### src/rtl/cdr_loop_ctrl_if.sv
// Phase-detector input and loop-status output bundle for cdr_loop_ctrl.
interface cdr_loop_ctrl_if #(
  parameter int PH_W = 3
);
  logic            pd_valid;
  logic            pd;
  logic [PH_W-1:0] phase_sel;
  logic            phase_step;
  logic            phase_dir;
  logic            locked;
  logic [1:0]      state;

  modport master (
    output pd_valid, pd,
    input  phase_sel, phase_step, phase_dir, locked, state
  );

  modport slave (
    input  pd_valid, pd,
    output phase_sel, phase_step, phase_dir, locked, state
  );
endinterface

### src/rtl/cdr_loop_ctrl.sv
// CDR digital loop controller: bang-bang vote filter, phase-select stepping,
// acquisition/tracking/lock sequencing and idle timeout.
module cdr_loop_ctrl #(
  parameter int PH_W       = 3,
  parameter int ACC_W      = 6,
  parameter int ACQ_THR    = 4,
  parameter int TRK_THR    = 16,
  parameter int ACQ_LEN    = 64,
  parameter int LOCK_WIN   = 32,
  parameter int LOCK_STEPS = 1,
  parameter int TIMEOUT    = 256
) (
  input  logic clk,
  input  logic resetn,
  input  logic en,
  cdr_loop_ctrl_if.slave bus
);

  localparam int ACQ_CW  = $clog2(ACQ_LEN + 1);
  localparam int WIN_CW  = $clog2(LOCK_WIN + 1);
  localparam int STEP_CW = $clog2(LOCK_WIN + 2);
  localparam int IDLE_CW = $clog2(TIMEOUT + 1);

  typedef enum logic [1:0] {
    IDLE    = 2'd0,
    ACQUIRE = 2'd1,
    TRACK   = 2'd2,
    LOCKED  = 2'd3
  } state_t;

  state_t                    state_q, state_d;
  logic signed [ACC_W-1:0]   vote_q, vote_d, vote_sum, thr;
  logic [ACQ_CW-1:0]         acq_q, acq_d;
  logic [WIN_CW-1:0]         win_q, win_d;
  logic [STEP_CW-1:0]        steps_q, steps_d, steps_sum;
  logic [IDLE_CW-1:0]        idle_q, idle_d;
  logic [PH_W-1:0]           sel_q, sel_d;
  logic                      dir_q, dir_d;
  logic                      step_q, step_d;
  logic                      locked_q, locked_d;
  logic                      hit_up, hit_dn, hit;

  // State, counters and registered outputs
  always_ff @(posedge clk or negedge resetn) begin
    if (!resetn) begin
      state_q  <= IDLE;
      vote_q   <= '0;
      acq_q    <= '0;
      win_q    <= '0;
      steps_q  <= '0;
      idle_q   <= '0;
      sel_q    <= '0;
      dir_q    <= 1'b0;
      step_q   <= 1'b0;
      locked_q <= 1'b0;
    end else begin
      state_q  <= state_d;
      vote_q   <= vote_d;
      acq_q    <= acq_d;
      win_q    <= win_d;
      steps_q  <= steps_d;
      idle_q   <= idle_d;
      sel_q    <= sel_d;
      dir_q    <= dir_d;
      step_q   <= step_d;
      locked_q <= locked_d;
    end
  end

  // Next-state: en=0 beats timeout beats window/acquire transitions beats the
  // normal update; a threshold step is still applied alongside a state change.
  always_comb begin
    state_d   = state_q;
    vote_d    = vote_q;
    acq_d     = acq_q;
    win_d     = win_q;
    steps_d   = steps_q;
    idle_d    = idle_q;
    sel_d     = sel_q;
    dir_d     = dir_q;
    step_d    = 1'b0;
    locked_d  = locked_q;
    thr       = (state_q == ACQUIRE) ? ACC_W'(ACQ_THR) : ACC_W'(TRK_THR);
    vote_sum  = vote_q;
    hit_up    = 1'b0;
    hit_dn    = 1'b0;
    hit       = 1'b0;
    steps_sum = steps_q;

    if (bus.pd_valid) begin
      vote_sum = bus.pd ? (vote_q + ACC_W'(1)) : (vote_q - ACC_W'(1));
      hit_up   = (vote_sum == thr);
      hit_dn   = (vote_sum == -thr);
      hit      = hit_up || hit_dn;
    end
    steps_sum = steps_q + (hit ? STEP_CW'(1) : STEP_CW'(0));

    if (!en || state_q == IDLE) begin
      state_d  = en ? ACQUIRE : IDLE;
      vote_d   = '0;
      acq_d    = '0;
      win_d    = '0;
      steps_d  = '0;
      idle_d   = '0;
      locked_d = 1'b0;
    end else if (!bus.pd_valid && idle_q == IDLE_CW'(TIMEOUT - 1)) begin
      state_d  = ACQUIRE;
      vote_d   = '0;
      acq_d    = '0;
      win_d    = '0;
      steps_d  = '0;
      idle_d   = '0;
      locked_d = 1'b0;
    end else if (!bus.pd_valid) begin
      idle_d = idle_q + IDLE_CW'(1);
    end else begin
      idle_d = '0;
      vote_d = hit ? '0 : vote_sum;
      if (hit) begin
        sel_d  = hit_up ? (sel_q + PH_W'(1)) : (sel_q - PH_W'(1));
        dir_d  = hit_up;
        step_d = 1'b1;
      end
      if (state_q == ACQUIRE) begin
        if (acq_q == ACQ_CW'(ACQ_LEN - 1)) begin
          state_d = TRACK;
          acq_d   = '0;
          vote_d  = '0;
          win_d   = '0;
          steps_d = '0;
        end else begin
          acq_d = acq_q + ACQ_CW'(1);
        end
      end else if (win_q == WIN_CW'(LOCK_WIN - 1)) begin
        win_d   = '0;
        steps_d = '0;
        if (state_q == TRACK && steps_sum <= STEP_CW'(LOCK_STEPS)) begin
          state_d  = LOCKED;
          locked_d = 1'b1;
        end else if (state_q == LOCKED && steps_sum > STEP_CW'(LOCK_STEPS)) begin
          state_d  = TRACK;
          locked_d = 1'b0;
        end
      end else begin
        win_d   = win_q + WIN_CW'(1);
        steps_d = steps_sum;
      end
    end
  end

  assign bus.phase_sel  = sel_q;
  assign bus.phase_step = step_q;
  assign bus.phase_dir  = dir_q;
  assign bus.locked     = locked_q;
  assign bus.state      = state_q;

endmodule
### src/flat_wrapper.sv
// flat-port wrapper written by rule: the top's interface ports become plain ports
module cdr_loop_ctrl_flat 
#(
  parameter int PH_W       = 3,
  parameter int ACC_W      = 6,
  parameter int ACQ_THR    = 4,
  parameter int TRK_THR    = 16,
  parameter int ACQ_LEN    = 64,
  parameter int LOCK_WIN   = 32,
  parameter int LOCK_STEPS = 1,
  parameter int TIMEOUT    = 256
)
  (clk, resetn, en, bus_pd_valid, bus_pd, bus_phase_sel, bus_phase_step, bus_phase_dir, bus_locked, bus_state);
  cdr_loop_ctrl_if #(.PH_W(PH_W)) bus_i ();
  input  logic clk;
  input  logic resetn;
  input  logic en;
  input wire logic [$bits(bus_i.pd_valid)-1:0] bus_pd_valid;
  input wire logic [$bits(bus_i.pd)-1:0] bus_pd;
  output wire logic [$bits(bus_i.phase_sel)-1:0] bus_phase_sel;
  output wire logic [$bits(bus_i.phase_step)-1:0] bus_phase_step;
  output wire logic [$bits(bus_i.phase_dir)-1:0] bus_phase_dir;
  output wire logic [$bits(bus_i.locked)-1:0] bus_locked;
  output wire logic [$bits(bus_i.state)-1:0] bus_state;
  assign bus_i.pd_valid = bus_pd_valid;
  assign bus_i.pd = bus_pd;
  assign bus_phase_sel = bus_i.phase_sel;
  assign bus_phase_step = bus_i.phase_step;
  assign bus_phase_dir = bus_i.phase_dir;
  assign bus_locked = bus_i.locked;
  assign bus_state = bus_i.state;
  cdr_loop_ctrl #(.PH_W(PH_W), .ACC_W(ACC_W), .ACQ_THR(ACQ_THR), .TRK_THR(TRK_THR), .ACQ_LEN(ACQ_LEN), .LOCK_WIN(LOCK_WIN), .LOCK_STEPS(LOCK_STEPS), .TIMEOUT(TIMEOUT)) u_core (.clk(clk), .resetn(resetn), .en(en), .bus(bus_i));
endmodule
### config.mk
export PLATFORM = ihp-sg13g2
export DESIGN_NAME = cdr_loop_ctrl_flat
export DESIGN_NICKNAME = d
export VERILOG_FILES = /design/src/rtl/cdr_loop_ctrl_if.sv /design/src/rtl/cdr_loop_ctrl.sv /design/src/flat_wrapper.sv
export SDC_FILE = /design/constraint.sdc
export NUM_CORES = 1
export LEC_CHECK = 0
export ABC_AREA = 1
export BUFFER_PORTS_ARGS = -buffer_cell sg13g2_buf_2
export CORE_UTILIZATION = 45
export CTS_CLUSTER_SIZE = 5
export DETAILED_ROUTE_END_ITERATION = 7
export PLACE_DENSITY_LB_ADDON = 0.08
export SYNTH_ARGS = -nofsm -noshare
export SYNTH_HDL_FRONTEND = slang
export SYNTH_SLANG_ARGS = --single-unit
### constraint.sdc
create_clock -name clk -period 4.6 [get_ports clk]
set_input_delay 0.23 -clock clk [delete_from_list [all_inputs] [get_ports clk]]
set_output_delay 0.23 -clock clk [all_outputs]
set_load 0.02 [all_outputs]
-- Word-level counts from Yosys, hierarchy flattened
Index checks and enable logic that the tools add are counted.
- equality and inequality tests: 10
- $add $sub $neg: 9
- shifts and indexed selects: 0
- div/mod/pow operators: 0
- bitwise operators: 2
- mux-type cells: 51
- order comparisons: 2
- multipliers: 0
- reductions and logical operators: 19
- operator list (kind ; count):
    $mux 6 ; 18
    $mux 7 ; 5
    $mux 9 ; 3
    $mux 2 ; 8
    $mux 1 ; 15
    $eq 6x6->1 ; 2
    $reduce_and 4->1 ; 3
    $add 9x1->9 const B ; 1
    $eq 9x8->1 const B ; 1
    $reduce_bool 3->1 ; 3
    $reduce_bool 4->1 ; 2
    $add 7x1->7 const B ; 1
    $eq 7x6->1 const B ; 1
    $add 6x1->6 const B ; 1
    $add 6x2->6 const B ; 1
    $add 6x6->6 ; 1
    $eq 6x5->1 const B ; 1
    $gt 6x1->1 const B ; 1
    $le 6x1->1 const B ; 1
    $neg 6->6 ; 1
    $sub 6x2->6 const B ; 1
    $mux 5 ; 1
    $reduce_bool 5->1 ; 1
    $eq 2x2->1 const B ; 2
    12 further kinds ; 18
- bits in registers: 42
- word-level logic and storage cells: 103
- memories kept: 0
- memory bits (writable): 0
- ROM bits: 0
- bits in latches: 0

-- Depth between registers and ports, before layout
Gate-level depths: netlist of run 1.
- depth in word-level cells: 17
- gate-level depth with buffers: 24

-- Worst setup path after synthesis of run 1
No wires, ideal clock.
- path type: input to register
- start: input bus_pd
- end: register u_core.state_q[0] (netlist: u_core.bus.state[0])
- slack: 2740 ps
- buffers on the path: 1
- cell stages on the path: 19
- arrival: 1740 ps
- library setup time: 120 ps
- cells stage by stage: buf_8 -> nand2_2 -> a21oi_2 -> nand2_1 -> nand2_1 -> xor2_1 -> nand2_1 -> nor2_2 -> nand2_2 -> nand2_2 -> nand4_1 -> nor3_2 -> nor2_1 -> nor2_2 -> nand3_1 -> nand3_1 -> nand2_2 -> nand2_1 -> nand2_1
- cells in the longest elaborated chain, start to end: 14
- elaborated cells between the ends (all ways): 19
- ends and longest elaborated chain (what ; RTL line ; text):
    from (decl) ; flat_wrapper.sv:19 ; input wire logic [$bits(bus_i.pd)-1:0] bus_pd;
    $mux 6 (*) ; cdr_loop_ctrl.sv:91 ; vote_sum = bus.pd ? (vote_q + ACC_W'(1)) : (vote_q - ACC_W'(1));
    $eq 6x6->1, on equally long branches ; cdr_loop_ctrl.sv:92, cdr_loop_ctrl.sv:93 ;
    $logic_or 1x1->1 (*) ; cdr_loop_ctrl.sv:94 ; hit = hit_up || hit_dn;
    $mux 1 (*) ; cdr_loop_ctrl.sv:90 ; if (bus.pd_valid) begin
    $mux 1 (*) ; cdr_loop_ctrl.sv:96 ; steps_sum = steps_q + (hit ? STEP_CW'(1) : STEP_CW'(0));
    $add 6x6->6 (*) ; cdr_loop_ctrl.sv:96 ;
    $le 6x1->1 ; cdr_loop_ctrl.sv:137 ; if (state_q == TRACK && steps_sum <= STEP_CW'(LOCK_STEPS)) begin
    $logic_and 1x1->1 ; cdr_loop_ctrl.sv:137 ;
    $mux 2 ; cdr_loop_ctrl.sv:137 ;
    $mux 2 ; cdr_loop_ctrl.sv:134 ; end else if (win_q == WIN_CW'(LOCK_WIN - 1)) begin
    $mux 2 ; cdr_loop_ctrl.sv:124 ; if (state_q == ACQUIRE) begin
    $mux 2 ; cdr_loop_ctrl.sv:114 ; end else if (!bus.pd_valid) begin
    $mux 2 ; cdr_loop_ctrl.sv:106 ; end else if (!bus.pd_valid && idle_q == IDLE_CW'(TIMEOUT - 1)) begin
    $mux 2 ; cdr_loop_ctrl.sv:98 ; if (!en || state_q == IDLE) begin
    to (signal assigned) ; cdr_loop_ctrl.sv:57 ; state_q <= state_d;
    to (decl) ; cdr_loop_ctrl.sv:31 ; state_t state_q, state_d;
Mark *: on every way between the ends. The rest lies on a longest branch, timed or not. The select of a mux whose other input is x is not followed.
A chain may end at the register's enable or synchronous reset.

-- Final worst setup path of run 1
- start: register u_core.idle_q[0]
- end: register u_core.acq_q[1]
- cells in the longest elaborated chain, start to end: 4
- elaborated cells between the ends (all ways): 7
- ends and longest elaborated chain (what ; RTL line ; text):
    from (decl) ; cdr_loop_ctrl.sv:36 ; logic [IDLE_CW-1:0] idle_q, idle_d;
    from (signal assigned) ; cdr_loop_ctrl.sv:62 ; idle_q <= idle_d;
    $eq 9x8->1 (*) ; cdr_loop_ctrl.sv:106 ;
    $logic_and 1x1->1 (*) ; cdr_loop_ctrl.sv:106 ;
    $reduce_bool 3->1 (no source line) or $mux 7 (tied branches) ; n/a ;
    $reduce_and 2->1 (no source line) or $mux 7 (tied branches) ; n/a ;
    to (signal assigned) ; cdr_loop_ctrl.sv:59 ; acq_q <= acq_d;
    to (decl) ; cdr_loop_ctrl.sv:33 ; logic [ACQ_CW-1:0] acq_q, acq_d;
Mark *: on every way between the ends. The rest lies on a longest branch, timed or not.

==> summary.log, run 1 <==
[clock_network] number of buffers inserted by post-CTS setup repair 0
[clock_network] number of hold-repair buffers added at the cts stage 0
[timing] worst slew slack as a fraction of its limit 87.73%
[drt] remaining number of nets flagged by the antenna check after routing 0
[logic_synthesis] complex-gate fraction of the synthesized area 10.45%
[status] status finished clean
[timing] minimum setup slack in the final design 2.481 ns
[timing] final total negative setup slack 0 ns
[place] Post-DP HPWL 4800 um
[power] worst-case vdd ir drop 1773 uV
[clock_network] cts repair resizes 0
[floorplan] DIE WIDTH 131.4 um
[power] total power density per cell area 212.9 nW/um^2
[timing] setup repair after global routing missed its margin false
[layout] fill cell total of the finished layout 552
[logic_synthesis] count of state elements after synthesis 42
[setup_path] Crit path largest cell delay 0.29 ns
[logic_synthesis] mux share of post-synthesis cell area 0%
[setup_path] launching element type of the critical path register
[worst_hold_path] worst min-delay path class in2async
[logic_synthesis] main combinational cell family by area after synthesis simple AND/OR/NAND/NOR gates
[job] # Max-Cap Violations 0
[layout] Sequential cell area 2058 um^2
[setup_path] CP dominant cell by count inv_1
[global_route] leftover overflow at the end of global routing 0
[logic_synthesis] average size of a mapped cell 14.27 um^2
[setup_path] required arrival time at the worst endpoint 4.70 ns
[drt] Routed WL 6282 um
[logic_synthesis] net count after synthesis 298
[clock_network] number of buffers on the longest clock path 2
[logic_synthesis] distinct cell type count after synthesis 24
[layout] total inserted antenna cells 0
[drt] routed length per placed instance 19.15 um
[floorplan] die height 131.4 um
[clock_network] clock slew at the register clock pins of the worst setup and hold paths 0.05 ns
[timing] max-fanout violation count 0
[global_route] number of global-route vias before repair 1878
[layout] fraction of final layout cells sized beyond drive strength 1 11.89%
[floorplan] Floorplan Core Area 9072 um^2
[setup_path] R2R Path Start u_core.idle_q[0]$_DFF_PN0_
[global_route] maximum number of pins on one net before global-route repair 9
[setup_path] cells along the critical path nand2_1, inv_1, nand2_1, inv_1, nand2_1, inv_1, nand2_1, inv_1, nand2_1, inv_1, nand2_1, nor2b_1, nand3_1, inv_1, nor2_1, inv_2, nor2_1, nor2_2, buf_1, inv_1, a21oi_1, o21ai_1
[layout] net count reported at finish 329
[place] quantity of I/O buffers inserted on ports 12
[setup_path] crit path kind reg2reg
[logic_synthesis] simple logic cell fraction of the synthesized area 28.81%
[floorplan] total die area 17270 um^2
[layout] Layout area overhead 7.505%
[timing] part of the cycle the worst path needs 46.07%
[logic_synthesis] post-synthesis xor/xnor area fraction 5.206%
[layout] commonest non-fill, non-tap cell in the layout nand2_1
[power] Leak 0.2990 uW
[drt] Initial DRT Pass Iterations 4
[global_route] antenna violations before repair 0
[place] Cell Count Post-Placement 313
[setup_path] crit end category register
[setup_path] Register-to-Register Setup Slack 2.48 ns
[timing] final period demand of the worst path 2.119 ns
[drt] Detailed Route Iter0 Violations 82
[clock_network] source-to-sink clock delay at the later pin of the worst-skew pair 0.23 ns
[place] routability congestion estimate from global placement 0.4610
[setup_path] CP arrival 2.22 ns
[timing] Max Transition Viols Final 0
[clock_network] clock tree from TritonCTS built
[layout] footprint of the multi-input gates 1860 um^2
[drt] detailed-route via count 1871
[drt] vias per cell 5.704
[global_route] GRT Overall Usage 5.357%
[timing] endpoints failing setup 0
[timing] Final Hold Fails 0
[clock_network] CTS Buf Count 9
[floorplan] row count 25
[logic_synthesis] Seq/Total Area, Yosys 49.20%
[logic_synthesis] count of mapped cells out of synthesis 293
[timing] transition time of the tightest slew-check pin 0.3078 ns
[layout] most frequent cells in the layout 55 x nand2_1, 47 x inv_1, 42 x dfrbpq_1
[floorplan] I/O pins 13
[timing] clock tree skew after final layout 0.004226 ns
[floorplan] total number of tap cells 0
[logic_synthesis] number of warnings reported in the yosys synthesis log 1
[floorplan] starting density of the core 46.10%
[clock_network] H-tree level count 3
[clock_network] Root Driver buf_4
[place] post-placement setup slack 2.427 ns
[timing] highest achievable clock rate 0.4719 GHz
[global_route] first-pass GRT wire length 10450 um
[layout] final cell count without fillers 328
[clock_network] number of sinks driven by the clock tree 42
[setup_path] Crit-path slowest cell nor2_1
[setup_path] timing startpoint of the critical path u_core.idle_q[0]$_DFF_PN0_
[setup_path] highest net fanout along the worst path 8
[logic_synthesis] area of the mapped netlist 4182 um^2
[drt] Residual DRC 0
[power] Design Power 957.3 uW
stage by stage:
stage	hold slack (ns)	cell area, um^2	util, %
3_3_place_gp	0.2612	4333	47.76
2_1_floorplan	0.2456	4182	-
5_1_grt	0.1999	4496	49.56
4_1_cts	0.2073	4496	49.56
6_report	0.2186	4496	49.56
3_5_place_dp	0.2577	4333	47.76
path summary, 6_finish.rpt:
path                                                          to  cells past startpoint
worst min-delay path                  u_core.idle_q[4]$_DFF_PN0_                      1
worst min register to register        u_core.idle_q[0]$_DFF_PN0_                      1
max in group asynchronous       u_core.bus.phase_dir$_DFFE_PN0P_                      4
min in group clk                 u_core.bus.state[0]$_DFFE_PN0P_                      5
worst max register to register       u_core.acq_q[1]$_DFFE_PN0P_                     22
worst max-delay path                 u_core.acq_q[1]$_DFFE_PN0P_                     22
area by class of cell:
type	count	share of cell area, %
Sequential cell	42	45.76
Multi-Input combinational cell	207	41.36
Inverter	43	5.367
Timing Repair Buffer	21	3.874
Clock buffer	9	2.906
Clock inverter	6	0.7264
logic make-up (layout without fill, tap and decap cells):
logic type      after synthesis  count (layout)
buf+inv                      44              79
simple gates                146             146
xor+xnor                     15              15
compound gates               46              46
flops                        42              42
sequential cells by signal, indices dropped and copies added (netlist names):
name / cells
u_core.steps_q: 6
u_core.bus.phase_sel: 3
u_core.win_q: 6
u_core.acq_q: 7
u_core.bus.locked: 1
u_core.idle_q: 9
u_core.vote_q: 6
u_core.bus.phase_step: 1
u_core.bus.state: 2
u_core.bus.phase_dir: 1
worst max-delay path: cells and delay by family (launching register included):
family,cells,cell delay (ns)
AND/OR/NAND/NOR,11,0.99
flip-flops,1,0.19
buffers and inverters,9,0.69
AO/OA/AOI/OAI,2,0.15
Yosys cell counts (all sizes together):
| library cell | number | share of area (%) |
|---|---|---|
| nor3 | 17 | 3.9 |
| nand3 | 9 | 2.0 |
| nor2 | 40 | 7.5 |
| buf | 1 | 0.56 |
| nor2b | 8 | 1.7 |
| xnor2 | 12 | 4.2 |
| inv | 43 | 5.8 |
| nand2 | 63 | 12 |
| and3 | 1 | 0.30 |
| dfrbpq | 42 | 49 |
| o21ai | 20 | 4.3 |
| a21oi | 21 | 4.7 |
| a21o | 3 | 0.91 |
| a22oi | 2 | 0.52 |
| nand4 | 3 | 0.78 |
| nand2b | 4 | 0.87 |
| or2 | 1 | 0.22 |
| xor2 | 3 | 1.0 |
layer usage:
metal | wire [um] | vias up | global-route usage (%)
Metal4 | 72 | 3 | 0
Metal3 | 2883 | 21 | 8.852
Metal2 | 3312 | 814 | 13.09
Metal1 | - | 1033 | -
Metal5 | 14 | - | 0
power by group:
part | total (uW) | switching (uW) | internal (uW)
Combinational | 219 | 141 | 77.7
Clock | 161 | 84.8 | 75.8
Sequential | 578 | 25.7 | 552
Power figures use the tool's default switching activity.
==> run 2: changes to the inputs <==
Clock period 4.6 ns to 2.1 ns, I/O delays scaled along.
==> run 2 against run 1 <==
  * Clock-buffer cell count stayed put
  * Sequential share of layout area is 1.5 points lower
  * Worst setup slack worse by 2.4 ns
  * Routed wire length is 5.6% higher
  * Flip-flop and latch count stayed put
  * Cell count is 4.3% higher
  * Register-to-register slack worse by 2.4 ns
  * First-iteration DRC count is 39% higher
  * Fmax is 7.6% higher
  * Final area is 3.7% higher
==> summary.log, run 2 (synthesis gave the netlist of run 1 again) <==
[clock_network] clock slew at the register clock pins of the worst setup and hold paths 0.05 ns
[global_route] number of global-route vias before repair 1997
[timing] final period demand of the worst path 1.970 ns
[drt] detailed-route via count 1948
[floorplan] row count 25
[clock_network] source-to-sink clock delay at the later pin of the worst-skew pair 0.23 ns
[drt] Residual DRC 0
[layout] most flop-heavy register u_core.idle_q
[global_route] antenna violations before repair 0
[global_route] leftover overflow at the end of global routing 0
[clock_network] number of buffers on the longest clock path 2
[setup_path] Register-to-Register Setup Slack 0.13 ns
[floorplan] I/O pins 13
[clock_network] Root Driver buf_4
[setup_path] CP arrival 2.09 ns
[clock_network] number of hold-repair buffers added at the cts stage 0
[global_route] maximum number of pins on one net before global-route repair 9
[timing] clock tree skew after final layout 0.006819 ns
[timing] transition time of the tightest slew-check pin 0.3094 ns
[layout] Layout area overhead 11.45%
[floorplan] total number of tap cells 0
[setup_path] cells along the critical path inv_2, nand2_2, a21oi_2, xnor2_1, nand2_1, nand2b_1, nor2_2, nand2_2, nor2_2, nand2_2, nand2_2, nand4_1, buf_1, nand2_1, nand2_2, nand2_2, nor2_2, nand2_1, nand2_1, nand3_1, nand2_2, nand2_1, nand2_1
[global_route] first-pass GRT wire length 10910 um
[layout] commonest non-fill, non-tap cell in the layout nand2_1
[clock_network] CTS Buf Count 9
[clock_network] H-tree level count 3
[clock_network] number of sinks driven by the clock tree 42
[layout] total inserted antenna cells 0
[timing] part of the cycle the worst path needs 93.81%
[floorplan] starting density of the core 46.10%
[place] placed cell areas 4378 um^2
[power] proportion of power drawn by flip-flops and latches 58.8%
[drt] Routed WL 6632 um
[drt] routed length per placed instance 19.39 um
[power] total power density per cell area 461.1 nW/um^2
[power] worst-case vdd ir drop 4504 uV
[setup_path] launching element type of the critical path register
[setup_path] Crit-path slowest cell nand4_1
[timing] highest achievable clock rate 0.5076 GHz
[global_route] GRT Overall Usage 5.551%
[layout] total non-filler cell area in the finished layout 4661 um^2
[setup_path] highest net fanout along the worst path 4
[power] net load switching power 576.5 uW
[status] status finished clean
[place] quantity of I/O buffers inserted on ports 12
[power] Design Power 2149 uW
[layout] fraction of final layout cells sized beyond drive strength 1 16.67%
[worst_hold_path] worst min-delay path class in2async
[layout] top flop regs u_core.idle_q: 9 flops, u_core.acq_q: 7 flops
[layout] most frequent cells in the layout 49 x nand2_1, 46 x inv_1, 40 x dfrbpq_1
[layout] number of flip-flops in the largest register 9
[setup_path] crit end category register
[floorplan] Floorplan Core Area 9072 um^2
[setup_path] required arrival time at the worst endpoint 2.22 ns
[place] routability congestion estimate from global placement 0.4593
[setup_path] Worst Reg-to-Reg Cells 23
[timing] worst slew slack as a fraction of its limit 87.66%
[layout] net count reported at finish 343
[power] internal portion of total power 1572 uW
[setup_path] R2R Path Start u_core.vote_q[1]$_DFFE_PN0P_
[timing] setup repair after global routing missed its margin true
[clock_network] clock tree from TritonCTS built
[drt] vias per cell 5.696
[timing] Max Transition Viols Final 0
[power] Sw Share 26.82%
[setup_path] end of the worst register-to-register path u_core.bus.state[0]$_DFFE_PN0P_
[drt] Initial DRT Pass Iterations 4
[setup_path] crit path kind reg2reg
[drt] Detailed Route Iter0 Violations 114
[floorplan] die height 131.4 um
[power] portion of total power attributed to the clock network 16.7%
[floorplan] DIE WIDTH 131.4 um
[power] proportion of power drawn by combinational gates 24.5%
[setup_path] Crit path largest cell delay 0.21 ns
[timing] Final Hold Fails 0
[place] Post-DP HPWL 4899 um
[power] Leak 0.2911 uW
[layout] fraction of the core area covered by cells at the end of the flow 51.38%
[setup_path] CP dominant cell by count nand2_2
[timing] endpoints failing setup 0
[layout] fill cell total of the finished layout 540
[job] # Max-Cap Violations 0
[timing] max-fanout violation count 0
[drt] remaining number of nets flagged by the antenna check after routing 0
[floorplan] total die area 17270 um^2
## run 2: cell count changes in the layout (fill, tap and decap cells not counted), moves of 2 or more
| cell | change |
|---|---|
| dfrbpq_2 | +2 |
| buf_1 | +10 |
| nor2_1 | -2 |
| nand2_1 | -6 |
| buf_2 | +3 |
| nand2_2 | +6 |
| nor2_2 | +2 |
| dfrbpq_1 | -2 |
## run 2: layout make-up
class	count	area, um^2	share of cell area [%]
flip-flops and latches	42	2061	44.22
multi-input cells	207	1905	40.87
clock buffers	9	130.6	2.803
inverters	43	243.1	5.216
clock inverters	6	32.66	0.7007
repair buffers	35	288.5	6.189
## run 2: what timing repair did
item	in CTS	in global routing
resized for setup	0	16
setup buffers	0	8
endpoints found under the setup margin	0	11
## run 2: power by group through the flow
| stage | clock network, uW | logic [uW] | registers [uW] |
|---|---|---|---|
| 2_1_floorplan | 0 | 339 | 1280 |
| 6_report | 358 | 527 | 1260 |
| 3_5_place_dp | 0 | 496 | 1280 |
| 4_1_cts | 373 | 498 | 1270 |
| 3_3_place_gp | 0 | 492 | 1280 |
| 5_1_grt | 405 | 593 | 1270 |
## run 2: worst max path at each step
stage | from | slack, ns | end | cells after the start
CTS | u_core.vote_q[2]$_DFFE_PN0P_ | 0.08 | u_core.bus.state[0]$_DFFE_PN0P_ | 20
global placement | bus_pd | 0.10 | u_core.bus.state[0]$_DFFE_PN0P_ | 21
floorplan | u_core.vote_q[1]$_DFFE_PN0P_ | 0.33 | u_core.bus.state[0]$_DFFE_PN0P_ | 19
finish | u_core.vote_q[1]$_DFFE_PN0P_ | 0.13 | u_core.bus.state[0]$_DFFE_PN0P_ | 23
global route | u_core.vote_q[1]$_DFFE_PN0P_ | -0.06 | u_core.bus.state[0]$_DFFE_PN0P_ | 22
detailed placement | bus_pd | 0.08 | u_core.bus.state[0]$_DFFE_PN0P_ | 19
## run 2: layer usage
layer / routed length, um / GRT usage, % / part of all wire, %
Metal3: 3092 / 9.749 / 47
Metal5: 0 / 0 / 0
Metal4: 94 / 0 / 1.4
Metal2: 3444 / 12.79 / 52
## run 2: per-stage QoR
step | setup TNS, ns | setup slack, ns | hold WS [ns] | std cells
5_1_grt | -0.1539 | -0.05762 | 0.1010 | 342
6_report | 0 | 0.1300 | 0.1155 | 342
4_1_cts | 0 | 0.08472 | 0.1145 | 334
3_5_place_dp | 0 | 0.07877 | 0.2577 | 319
3_3_place_gp | 0 | 0.1044 | 0.2611 | 319
2_1_floorplan | 0 | 0.3252 | 0.2020 | 293
## run 2: worst max-delay path, delay by kind of cell, from the launching register on
family | cells | cell delay (ns)
xor gates and xnor gates | 1 | 0.14
buffers and inverters | 2 | 0.17
DFF | 1 | 0.19
and+or+nand+nor | 19 | 1.26
AOI/OAI and AO/OA | 1 | 0.09
